[src/rtl/seq_divider_8by4.sv]
// -----------------------------------------------------------------------------
// seq_divider_8by4
//
// Purpose:
//   Sequential restoring divider: 8-bit unsigned dividend / 4-bit unsigned
//   divisor -> 8-bit quotient + 4-bit remainder, one quotient bit per clock.
//   Companion of the 4x4 multiplier; used by the matrix unit to normalise and
//   scale 8-bit products.
//
// Ports:
//   clk          in   1  clock, all state updates on the rising edge
//   rst_n        in   1  asynchronous active-low reset
//   in_valid     in   1  dividend/divisor valid
//   in_ready     out  1  block can accept an operation (state IDLE)
//   dividend     in   8  unsigned dividend
//   divisor      in   4  unsigned divisor
//   out_valid    out  1  result valid (state DONE)
//   out_ready    in   1  consumer accepts result
//   quotient     out  8  unsigned quotient (8'hFF on divide-by-zero)
//   remainder    out  4  unsigned remainder (dividend[3:0] on divide-by-zero)
//   div_by_zero  out  1  result came from divisor == 0
//
// Optional feature:
//   SEQ_DIVIDER_EARLY_EXIT_EN - when defined, the bit counter starts at the
//   index of the dividend's highest set bit, skipping leading zeros. Results
//   are identical; only latency changes (msb_index+1 CALC edges, 1 edge for a
//   zero dividend). When undefined every nonzero divisor takes 8 CALC edges.
// -----------------------------------------------------------------------------
module seq_divider_8by4 (
    input  logic       clk,
    input  logic       rst_n,
    input  logic       in_valid,
    output logic       in_ready,
    input  logic [7:0] dividend,
    input  logic [3:0] divisor,
    output logic       out_valid,
    input  logic       out_ready,
    output logic [7:0] quotient,
    output logic [3:0] remainder,
    output logic       div_by_zero
);

    typedef enum logic [1:0] {
        S_IDLE = 2'd0,
        S_CALC = 2'd1,
        S_DONE = 2'd2
    } state_t;

    state_t     r_state;
    state_t     w_state_next;

    // Operand latches: operands are captured once at acceptance and never
    // re-sampled, so the producer may change them freely during CALC.
    logic [7:0] r_dividend;
    logic [3:0] r_divisor;

    // Partial remainder. After each restoring step it is strictly below the
    // divisor, so four stored bits suffice; the shifted-in value used for the
    // compare is the full 5 bits and therefore cannot overflow.
    logic [3:0] r_partial;
    logic [2:0] r_count;
    logic [7:0] r_q;

    // Result registers, held through DONE and back into IDLE.
    logic [7:0] r_quotient;
    logic [3:0] r_remainder;
    logic       r_div_by_zero;

    // One restoring step
    logic [4:0] w_shift;
    logic [4:0] w_divisor_ext;
    logic       w_ge;
    logic [3:0] w_diff;
    logic [3:0] w_partial_next;
    logic [7:0] w_q_next;
    logic       w_last;
    logic [2:0] w_start_count;

    assign w_shift       = {r_partial, r_dividend[r_count]};
    assign w_divisor_ext = {1'b0, r_divisor};
    assign w_ge          = (w_shift >= w_divisor_ext);
    // Only used when w_shift >= divisor, in which case the true difference
    // is below the divisor and fits in 4 bits, so modular 4-bit math is exact.
    assign w_diff        = w_shift[3:0] - r_divisor;
    assign w_partial_next = w_ge ? w_diff : w_shift[3:0];
    assign w_last        = (r_count == 3'd0);

    always_comb begin
        w_q_next          = r_q;
        w_q_next[r_count] = w_ge;
    end

`ifdef SEQ_DIVIDER_EARLY_EXIT_EN
    // Leading-zero skip: start at the highest set dividend bit. The ascending
    // loop leaves the highest index in place. A zero dividend starts at 0 and
    // still spends one CALC edge, producing quotient 0 and remainder 0.
    always_comb begin
        w_start_count = 3'd0;
        for (int k = 0; k < 8; k++) begin
            if (dividend[k]) begin
                w_start_count = 3'(k);
            end
        end
    end
`else
    assign w_start_count = 3'd7;
`endif

    // -------------------------------------------------------------------------
    // FSM state register
    // -------------------------------------------------------------------------
    always_ff @(posedge clk or negedge rst_n) begin
        if (!rst_n) begin
            r_state <= S_IDLE;
        end else begin
            r_state <= w_state_next;
        end
    end

    // -------------------------------------------------------------------------
    // FSM next-state logic
    // -------------------------------------------------------------------------
    always_comb begin
        w_state_next = r_state;
        case (r_state)
            S_IDLE: begin
                if (in_valid) begin
                    // Divide-by-zero skips the iteration entirely.
                    w_state_next = (divisor == 4'd0) ? S_DONE : S_CALC;
                end
            end
            S_CALC: begin
                if (w_last) begin
                    w_state_next = S_DONE;
                end
            end
            S_DONE: begin
                if (out_ready) begin
                    w_state_next = S_IDLE;
                end
            end
            default: begin
                w_state_next = S_IDLE;
            end
        endcase
    end

    // -------------------------------------------------------------------------
    // Datapath
    // -------------------------------------------------------------------------
    always_ff @(posedge clk or negedge rst_n) begin
        if (!rst_n) begin
            r_dividend    <= 8'd0;
            r_divisor     <= 4'd0;
            r_partial     <= 4'd0;
            r_count       <= 3'd0;
            r_q           <= 8'd0;
            r_quotient    <= 8'd0;
            r_remainder   <= 4'd0;
            r_div_by_zero <= 1'b0;
        end else begin
            case (r_state)
                S_IDLE: begin
                    if (in_valid) begin
                        if (divisor != 4'd0) begin
                            r_dividend <= dividend;
                            r_divisor  <= divisor;
                            r_partial  <= 4'd0;
                            r_q        <= 8'd0;
                            r_count    <= w_start_count;
                        end else begin
                            r_quotient    <= 8'hFF;
                            r_remainder   <= dividend[3:0];
                            r_div_by_zero <= 1'b1;
                        end
                    end
                end
                S_CALC: begin
                    r_partial <= w_partial_next;
                    r_q       <= w_q_next;
                    // Wraps to 7 after the last bit; harmless since the next
                    // acceptance reloads it.
                    r_count   <= r_count - 3'd1;
                    if (w_last) begin
                        r_quotient    <= w_q_next;
                        r_remainder   <= w_partial_next;
                        r_div_by_zero <= 1'b0;
                    end
                end
                default: begin
                    // DONE: results held until the consumer takes them.
                end
            endcase
        end
    end

    assign in_ready    = (r_state == S_IDLE);
    assign out_valid   = (r_state == S_DONE);
    assign quotient    = r_quotient;
    assign remainder   = r_remainder;
    assign div_by_zero = r_div_by_zero;

endmodule

[config.mk]
export PLATFORM = ihp-sg13g2
export DESIGN_NAME = seq_divider_8by4
export DESIGN_NICKNAME = d
export VERILOG_FILES = /design/src/rtl/seq_divider_8by4.sv
export SDC_FILE = /design/constraint.sdc
export NUM_CORES = 1
export LEC_CHECK = 0
export ABC_AREA = 1
export BUFFER_PORTS_ARGS = -buffer_cell sg13g2_buf_2
export CAP_MARGIN = 5
export CORE_MARGIN = 20
export CORE_UTILIZATION = 51
export CTS_BUF_LIST = sg13g2_buf_16
export CTS_CLUSTER_SIZE = 4
export DETAILED_ROUTE_END_ITERATION = 10
export HOLD_SLACK_MARGIN = 0.12
export PLACE_DENSITY = 0.8
export SLEW_MARGIN = 20
export SYNTH_ARGS = -nofsm -noshare
export SYNTH_HDL_FRONTEND = slang
export SYNTH_SLANG_ARGS = --single-unit
[constraint.sdc]
create_clock -name clk -period 1.4 [get_ports clk]
set_clock_uncertainty 0.1 [all_clocks]
set_input_delay 0.21 -clock clk [delete_from_list [all_inputs] [get_ports clk]]
set_output_delay 0.21 -clock clk [all_outputs]
set_load 0.005 [all_outputs]
# Word-level counts from Yosys, hierarchy flattened

Index checks and enable logic that the tools add are counted.

Flip-flop bits (word level): 42
Bits of input ports: 16
Output and inout port bits: 15

$add $sub $neg: 2
Magnitude comparators: 3
Equality and inequality tests: 7
Muxes and demuxes: 32
Reduce and logical (&&, ||, !) cells: 10

Operators by type and width:

| operator                                                                 | number |
|---|---|
| 8-bit two-way mux                                                        | 5 |
| 8-bit case mux with 2 select lines                                       | 2 |
| 4-bit two-way mux                                                        | 6 |
| 4-bit case mux with 2 select lines                                       | 2 |
| 3-bit AND reduction                                                      | 3 |
| 8-bit bitwise mux                                                        | 1 |
| 2-bit two-way mux                                                        | 4 |
| 3-bit two-way mux                                                        | 2 |
| 2-bit inequality test (second input constant)                            | 3 |
| 2-bit case mux with 3 select lines                                       | 1 |
| 3-bit case mux with 2 select lines                                       | 1 |
| 5-bit by 4-bit >= comparator with 1-bit output                           | 1 |
| 1-bit two-way mux                                                        | 5 |
| 4-bit logical NOT                                                        | 1 |
| 3-bit by 4-bit < comparator with 1-bit output (second input constant)    | 1 |
| 2-bit by 1-bit inequality test with 1-bit output (second input constant) | 2 |
| 4-bit AND reduction                                                      | 1 |
| 4-bit nonzero test                                                       | 1 |
| 4-bit subtractor                                                         | 1 |
| 1-bit binary-select mux with 3-bit select                                | 1 |
| 1-bit demux with 3-bit select                                            | 1 |
| 3-bit by 1-bit >= comparator with 1-bit output (second input constant)   | 1 |
| 3-bit logical NOT                                                        | 1 |
| 3-bit by 1-bit subtractor with 3-bit output (second input constant)      | 1 |
| other kinds (6)                                                          | 6 |

# Logic depth before layout (Yosys ltp)

Gate-level depths: netlist of the first run.

Depth after elaboration: 7
Mapped depth: 17
Mapped depth without buffers: 16

# Worst setup path before layout of the first run

Ideal clock, no wire load.

Path type: register to register
From: register r_count[2]
To: register r_remainder[1], in the netlist remainder[1]
Setup time: 0.128 ns
Arrival time: 1.202 ns
Setup slack: -0.029 ns
Stages on the path, launching flop included: 17
Clock period less this slack: 1.429 ns
Path through: dfrbpq_1 > buf_16 > inv_8 > nor2b_2 > nand2_2 > nand2_2 > nor2_2 > nand3_1 > nand2_1 > nand2_2 > nand2_2 > nand2_2 > nand2_2 > nand2_2 > nand2_1 > nand3_1 > a22oi_1

Cells in the longest elaborated chain, start to end: 6

Ends and longest elaborated chain:

| what                                                                                      | RTL line | text |
|---|---|---|
| from (decl)                                                                               | 61       | `logic [2:0] r_count;` |
| from (signal assigned)                                                                    | 170      | `r_count <= w_start_count;` |
| from (signal assigned)                                                                    | 183      | `r_count <= r_count - 3'd1;` |
| 1-bit binary-select mux with 3-bit select                                                 | 79       | `assign w_shift = {r_partial, r_dividend[r_count]};` |
| 1-bit two-way mux (implied by the code)                                                   | 79       |  |
| 4-bit subtractor / 5-bit by 4-bit >= comparator with 1-bit output (equally long branches) | 84, 81   |  |
| 4-bit two-way mux                                                                         | 85       | `assign w_partial_next = w_ge ? w_diff : w_shift[3:0];` |
| 4-bit two-way mux                                                                         | 184      | `if (w_last) begin` |
| 4-bit case mux with 2 select lines                                                        | 162      | `case (r_state)` |
| to (signal assigned)                                                                      | 173      | `r_remainder <= dividend[3:0];` |
| to (signal assigned)                                                                      | 186      | `r_remainder <= w_partial_next;` |
| to (decl)                                                                                 | 66       | `logic [3:0] r_remainder;` |

Several ways; a longest one is shown, not always the timed one. The select of a mux whose other input is x is not followed.
A chain may end at the register's enable or synchronous reset.

# Worst setup path after layout of the first run

From: register r_count[0]
To: register r_remainder[0], in the netlist remainder[0]

Same word-level chain as after synthesis.

==> impl_results.md, run 1 <==
* Layout fillers at 308
* Switching share of total power at 29.2%
* Die extent in x at 125 µm
* Metal4 WL post-DR at roughly 320 µm
* Max VDD drop at roughly 16 mV
* Clock Latency Late Sink at 0.16 ns
* Synth warn at 1
* Antenna Violating Nets Remaining at 0
* Count of pins over their slew limit at 0
* Failing checks: negative setup slack
* Via count at 1786
* Hold WS at between 0.1 and 0.15 ns
* Worst-Margin Slew at 0.247 ns
* Sequential fraction of design power at 41.9%
* Synth area leader: dfrbpq_1
* Routed len/inst at 22.3 µm
* Final setup fails at 23
* Area Overhead vs Synth at 29.8%
* Row count at 21
* Gr usage total at ~6.4%
* Most frequent cell after synthesis: dfrbpq_1
* Seq cells post-synth at 41
* Max-cap violation count at 0
* Syn avg cell area at around 16 µm²
* Setup slack at placement at -0.214 ns
* Sequential share of the synthesized area at 54.3%
* CTS root buf: buf_16
* Placeable Area at 6740 µm²
* Worst setup margin at -0.229 ns
* DP Area at 4230 µm²
* Die ar. at 15700 µm²
* FMAX at 614 MHz
* TritonCTS clock tree: done
* DRT Pass-1 Iters at 4
* Internal power at between 4000 and 5000 µW
* Worst flop-to-flop path startpoint: r_count[0]$_DFFE_PN0P_
* FF+latch area at 2010 µm²
* CP required at 1.34 ns
* Layout Nets at 327
* GPL Wtd Cong at around 0.53
* Clock-pin slew on the worst setup and hold paths at roughly 0.020 ns
* Port-buffer cells at 30
* Area of the multi-input gates at 1430 µm²
* Max_slew headroom at 90.2%
* HPWL Detailed at 5330 µm
* Hold buffers post-CTS at 0
* # H-tree levels at 3
* Total Wirelength at 7050 µm
* RSZ-0062 raised after global routing: yes
* Antenna diodes at 0
* First-pass GRT wire length at roughly 11000 µm
* Critical Path Start: r_count[0]$_DFFE_PN0P_
* Post-layout min period at 1.63 ns
* Hold Path Class: in -> reg
* Placed Instances at 291
* Crit path max fanout at 8
* Gate power share at 34.6%
* Final Hold Violating Endpoints at 0
* Vias in the first global route at 1721
* Initial antenna violation count at 0
* LEAKAGE at 0.158 µW
* Clock buffer depth at 2
* Syn nets at roughly 240
* Top post-synthesis cells by count: dfrbpq_1 (41), inv_1 (34), nand2_1 (33), o21ai_1 (19), nand3_1 (14)
* Final total power at 5650 µW
* Clock Sinks at 41
* Ranking of synthesized cells by area: dfrbpq_1 (54%), nand2_1 (6.5%), inv_1 (5.0%), o21ai_1 (4.7%), mux2_1 (4.4%)
* Taps Inserted at 0
* Initial core utilization at between 50 and 60%
* Metal3 routed WL at 2970 µm
* Pwr/cell area at between 1000 and 1500 nW/µm²
* Status: finished, violations left
* # IOs at 31
* Switch Pwr at 1650 µW
* Final worst path period share at 116%
* Total grt overflow at 0
* Crit path DAT at 1.56 ns
* WS Path Type: reg -> reg
* WL Metal2 at between 3000 and 4000 µm
* Yosys top cell area share at 54.3%
* DRC errors left at 0
* Die height at 125 µm
* Largest net degree at the start of global routing at 9
* Synthesized area at 3700 µm²
* TritonCTS Buffers at 9
* Critical Path Source Type: register
* Top_reg_cell synth: dfrbpq_1
* Worst Setup End Kind: register
* Vias per Instance at 5.65
* Max-fanout violation count at 0
* Unique cell type count in the Yosys netlist at 25
* Min-Delay Startpoint: divisor[2]
* Clock power frac at between 20% and 30%
* Syn Inst Count at 225
* Post-route design area at 4800 µm²
* DR iter-0 viols at between 100 and 150
* Post-Layout Cell Count at 316
* Share of cells above drive strength 1 at 24.4%
per-layer routing:
layer | global-route usage [%] | vias up | share of wire, %
Metal1 | - | 952 | -
Metal3 | 9.37 | 59 | 42
Metal5 | 0 | - | 0
Metal2 | 17.2 | 775 | 53
Metal4 | 0 | 0 | 4.5
through the flow:
step	utilization (%)	TNS, ns
2_1_floorplan	-	0
3_3_place_gp	62.8	-1.61
3_5_place_dp	62.8	-3.19
4_1_cts	70.1	-2.98
5_1_grt	71.2	-6.67
6_report	71.2	-4.03
cell usage in the layout (no fill, tap or decap):
cell | Yosys | layout
a21oi_2 | 0 | 1
xnor2_1 | 5 | 5
nor2_2 | 4 | 5
buf_2 | 2 | 32
a22oi_1 | 10 | 10
inv_8 | 1 | 1
nand2_1 | 33 | 26
a21oi_1 | 13 | 12
dfrbpq_2 | 0 | 3
a21o_1 | 1 | 1
nand4_1 | 3 | 3
mux2_1 | 9 | 9
nor3_1 | 3 | 3
nor2_1 | 9 | 8
buf_16 | 1 | 9
nand3_1 | 14 | 14
nor3_2 | 2 | 2
buf_4 | 0 | 3
buf_8 | 0 | 2
nand2_2 | 8 | 15
nor2b_2 | 1 | 1
inv_4 | 1 | 1
inv_1 | 34 | 40
nand2b_1 | 7 | 7
inv_2 | 1 | 2
dfrbpq_1 | 41 | 38
o21ai_1 | 19 | 19
or4_1 | 1 | 1
buf_1 | 2 | 43
cell type report:
class | instances | area share (%)
inverter | 37 | 4.65
sequential | 41 | 41.9
timing repair buffer | 80 | 14.4
multi-input combinational | 142 | 29.7
clock buffer | 9 | 8.50
clock inverter | 7 | 0.793
worst max-delay path, cell delays in order (launching register included):
cell and delay, ns:
dfrbpq_2 0.23, nand2_2 0.09, nor2_2 0.10, nand2_2 0.07
nand2_1 0.05, nor2_2 0.04, nand3_1 0.06, nand2_1 0.08
nand2_2 0.05, nand2_2 0.05, nand2_2 0.05, nand2_2 0.05
nand2_2 0.09, nand2_1 0.07, nand2_1 0.05, nand3_1 0.17
a21oi_1 0.10
power groups by stage:
stage | combinational [µW] | clock (µW) | sequential [µW]
after global placement | 1670 | 0 | 2360
after CTS | 1800 | 1340 | 2370
after detailed placement | 1730 | 0 | 2370
after floorplan | 1180 | 0 | 2310
final | 1960 | 1330 | 2370
after global routing | 2140 | 1390 | 2400
state kept, by name (all words and copies together) (netlist names):
signal	flops
r_state	2
remainder	4
r_q	7
r_divisor	4
r_count	3
r_dividend	8
div_by_zero	1
r_partial	4
quotient	8
cells by family (layout without fill, tap and decap cells):
family / Yosys count / after routing / share of synthesized area [%]
buffers and inverters: 42 / 133 / 8.09
xor gates and xnor gates: 5 / 5 / 1.96
AOI/OAI and AO/OA: 43 / 43 / 11.1
DFF: 41 / 41 / 54.3
and+or+nand+nor: 85 / 85 / 20.1
muxes: 9 / 9 / 4.41
path summary, 6_finish.rpt:
kind | to | slack [ns] | depth (start not counted)
min in group asynchronous | r_count[2]$_DFFE_PN0P_ | 0.19 | 1
min reg2reg | quotient[1]$_DFFE_PN0P_ | 0.19 | 2
max in group asynchronous | r_q[3]$_DFFE_PN0P_ | 0.67 | 3
max | remainder[0]$_DFFE_PN0P_ | -0.23 | 16
min | r_divisor[2]$_DFFE_PN0P_ | 0.13 | 3
max reg2reg | remainder[0]$_DFFE_PN0P_ | -0.23 | 16
what timing repair did:
action	in CTS	in global routing
hold endpoints to repair	0	0
endpoints found under the setup margin	23	24
cloned	0	0
resized for setup	7	5
pin swaps	2	4
setup buffers	5	5
No activity file was read; power rests on OpenSTA's default activity.
==> inputs of run 2 (changes only) <==
--- a/config.mk
+++ b/config.mk
@@ -9,12 +9,12 @@
 export BUFFER_PORTS_ARGS = -buffer_cell sg13g2_buf_2
 export CAP_MARGIN = 5
 export CORE_MARGIN = 20
-export CORE_UTILIZATION = 51
+export CORE_UTILIZATION = 60
 export CTS_BUF_LIST = sg13g2_buf_16
 export CTS_CLUSTER_SIZE = 4
 export DETAILED_ROUTE_END_ITERATION = 10
 export HOLD_SLACK_MARGIN = 0.12
-export PLACE_DENSITY = 0.8
+export PLACE_DENSITY = 0.88
 export SLEW_MARGIN = 20
 export SYNTH_ARGS = -nofsm -noshare
 export SYNTH_HDL_FRONTEND = slang
==> constraint.sdc (replaced) <==
create_clock -name clk -period 1.9 [get_ports clk]
set_clock_uncertainty 0.1 [all_clocks]
set_input_delay 0.285 -clock clk [delete_from_list [all_inputs] [get_ports clk]]
set_output_delay 0.285 -clock clk [all_outputs]
set_load 0.005 [all_outputs]
==> run 2 against run 1 <==
- final cell count down 12%
- highest routed layer unchanged
- critical endpoint is now remainder[2]$_DFFE_PN0P_
- sequential share of layout area up 3.4 points
- global-route usage is 0.72 points higher
- critical path depth shrank 2
- final area down 7.7%
- power fell by 31%
- the run now ends clean
- first-iteration DRC count is 59% higher
- largest power group unchanged
- sequential cell count stayed put
- die area fell by 10%
- register-to-register slack improved by 0.38 ns
- largest cell class unchanged
==> impl_results.md, run 2 (same netlist as run 1, synthesis figures left out) <==
* Status: completed
* RSZ-0062 raised after global routing: no
* Post-CTS sizing at 0 (-7)
* Min-Delay Startpoint: quotient[6]$_DFFE_PN0P_
* Worst Setup End Kind: register
* Critical R2R Capture: remainder[2]$_DFFE_PN0P_
* Routed len/inst at 24.4 µm (+9.2%)
* Max-cap violation count at 0 (unchanged)
* Hold buffers post-CTS at 0 (unchanged)
* Total grt overflow at 0 (unchanged)
* Post-CTS setup buffers at 0 (-5)
* Crit path DAT at 1.68 ns (+0.12 ns)
* Clock Latency Late Sink at 0.16 ns (about the same)
* Vias per Instance at 5.94 (+5.1%)
* DP Area at 3990 µm² (-5.7%)
* Initial antenna violation count at 0 (unchanged)
* WS Path Type: reg -> reg
* Clock-pin slew on the worst setup and hold paths at 0.02 ns (about the same)
* Worst Hold Depth at 2 (-1)
* Worst hold endpoint: quotient[6]$_DFFE_PN0P_
* CP required at 1.83 ns (+0.49 ns)
* Post-layout min period at 1.75 ns (+0.125 ns)
* Antenna Violating Nets Remaining at 0 (unchanged)
* Placed Instances at 263 (-9.6%)
* DRC errors left at 0 (unchanged)
* Fin Setup TNS at 0 ns (+4.03 ns)
* Clock buffer depth at 2 (unchanged)
* R2R setup slack at 0.15 ns (+0.38 ns)
* Max VDD drop at 9.43 mV (-42%)
* Via count at 1657 (-7.2%)
* Worst reg-to-reg path cell count at 14 (-2)
* Total Wirelength at 6800 µm (-3.6%)
* Die extent in x at 119 µm (-5.3%)
* Antenna diodes at 0 (unchanged)
* Critical Path Start: r_count[1]$_DFFE_PN0P_
* Initial core utilization at 62.6% (+7.7 points)
* Die ar. at 14100 µm² (-10%)
* TritonCTS clock tree: done
* Post-Layout Cell Count at 279 (-12%)
* LEAKAGE at 0.129 µW (-18%)
* Max-fanout violation count at 0 (unchanged)
* Worst setup margin at 0.146 ns (+0.375 ns)
* Max_slew headroom at 86.4% (-3.7 points)
* Most frequent cells in the layout: inv_1 (41), dfrbpq_1 (41), nand2_1 (33)
* HPWL Detailed at 5020 µm (-5.8%)
* TritonCTS Buffers at 9 (unchanged)
* Hold Path Class: reg -> reg
* Final Hold Violating Endpoints at 0 (unchanged)
* Vias in the first global route at 1691 (-1.7%)
* Die height at 119 µm (-5.3%)
* # H-tree levels at 3 (unchanged)
* Port-buffer cells at 30 (unchanged)
* Critical Path Source Type: register
* Worst flop-to-flop path startpoint: r_count[1]$_DFFE_PN0P_
* Clock Sinks at 41 (unchanged)
* Final setup fails at 0 (-100%)
* Row count at 20 (-4.8%)
* Post-route design area at 4440 µm² (-7.7%)
* DRT Pass-1 Iters at 4 (unchanged)
* # IOs at 31 (unchanged)
* CTS root buf: buf_16
* Largest net degree at the start of global routing at 9 (unchanged)
* Placeable Area at 5910 µm² (-12%)
* FMAX at 570 MHz (-7.1%)
* Hold WS at 0.199 ns (+0.0715 ns)
* Count of pins over their slew limit at 0 (unchanged)
* DR iter-0 viols at 175 (+59%)
* Crit path max fanout at 8 (unchanged)
* Setup slack at placement at 0.229 ns (+0.443 ns)
* GPL Wtd Cong at 0.513 (-3.0%)
* Worst-Margin Slew at 0.341 ns (+0.0938 ns)
* Taps Inserted at 0 (unchanged)
* Gr usage total at 7.10% (+0.72 points)
* Layout Nets at 290 (-11%)
* Share of cells above drive strength 1 at 20.4% (-3.9 points)
* Pwr/cell area at 873 nW/µm² (-26%)
* First-pass GRT wire length at 10800 µm (-0.40%)
* Area Overhead vs Synth at 19.9%
* Final worst path period share at 92.3% (-24 points)
==> run 2: final cells by class <==
class | count | area, µm²
flip-flops and latches | 41 | 2010
fillers | 240 | 1480
multi-input cells | 142 | 1390
clock buffers | 9 | 408
repair buffers | 43 | 367
inverters | 37 | 221
clock inverters | 7 | 38.1
==> run 2: metal layers <==
metal   GRT usage [%]  vias to the layer above  routed length, µm  part of all wire [%]
Metal5              0                        -                  0                     0
Metal4          0.342                        0                249                   3.7
Metal3           10.3                       50               2810                    41
Metal2           18.9                      732               3730                    55
Metal1              -                      875                  -                     -
==> run 2: worst max path at each step <==
stage                               end  cells past startpoint  slack [ns]
6_report       remainder[2]$_DFFE_PN0P_                     14        0.15
5_1_grt        remainder[2]$_DFFE_PN0P_                     15        0.01
4_1_cts         quotient[2]$_DFFE_PN0P_                     16        0.16
3_5_place_dp   remainder[2]$_DFFE_PN0P_                     14        0.23
3_3_place_gp   remainder[2]$_DFFE_PN0P_                     14        0.32
2_1_floorplan  remainder[1]$_DFFE_PN0P_                     16        0.47
==> run 2: per-stage QoR <==
stage | total power, µW | utilization (%)
floorplan | 2560 | -
global placement | 2800 | 67.5
detailed placement | 2850 | 67.5
CTS | 3870 | 75.0
global route | 4070 | 75.0
finish | 3870 | 75.0
==> run 2: where the power goes <==
| group | total [µW] | internal [µW] | switching, µW |
|---|---|---|---|
| combinational | 1150 | 443 | 706 |
| sequential | 1740 | 1600 | 145 |
| clock | 983 | 698 | 285 |
| total | 3870 | 2740 | 1140 |
==> run 2: worst max-delay path: stages (launching register included) <==
cell and delay (ns):
dfrbpq_1 0.23, inv_1 0.12, nor3_2 0.07, nand2_1 0.05
nand2_1 0.08, nor2_2 0.08, nand3_1 0.11, nand2_1 0.07
nand2_2 0.08, nand2_2 0.04, nand2_2 0.07, nand2_2 0.05
nand2_2 0.14, o21ai_1 0.21, a21oi_1 0.11
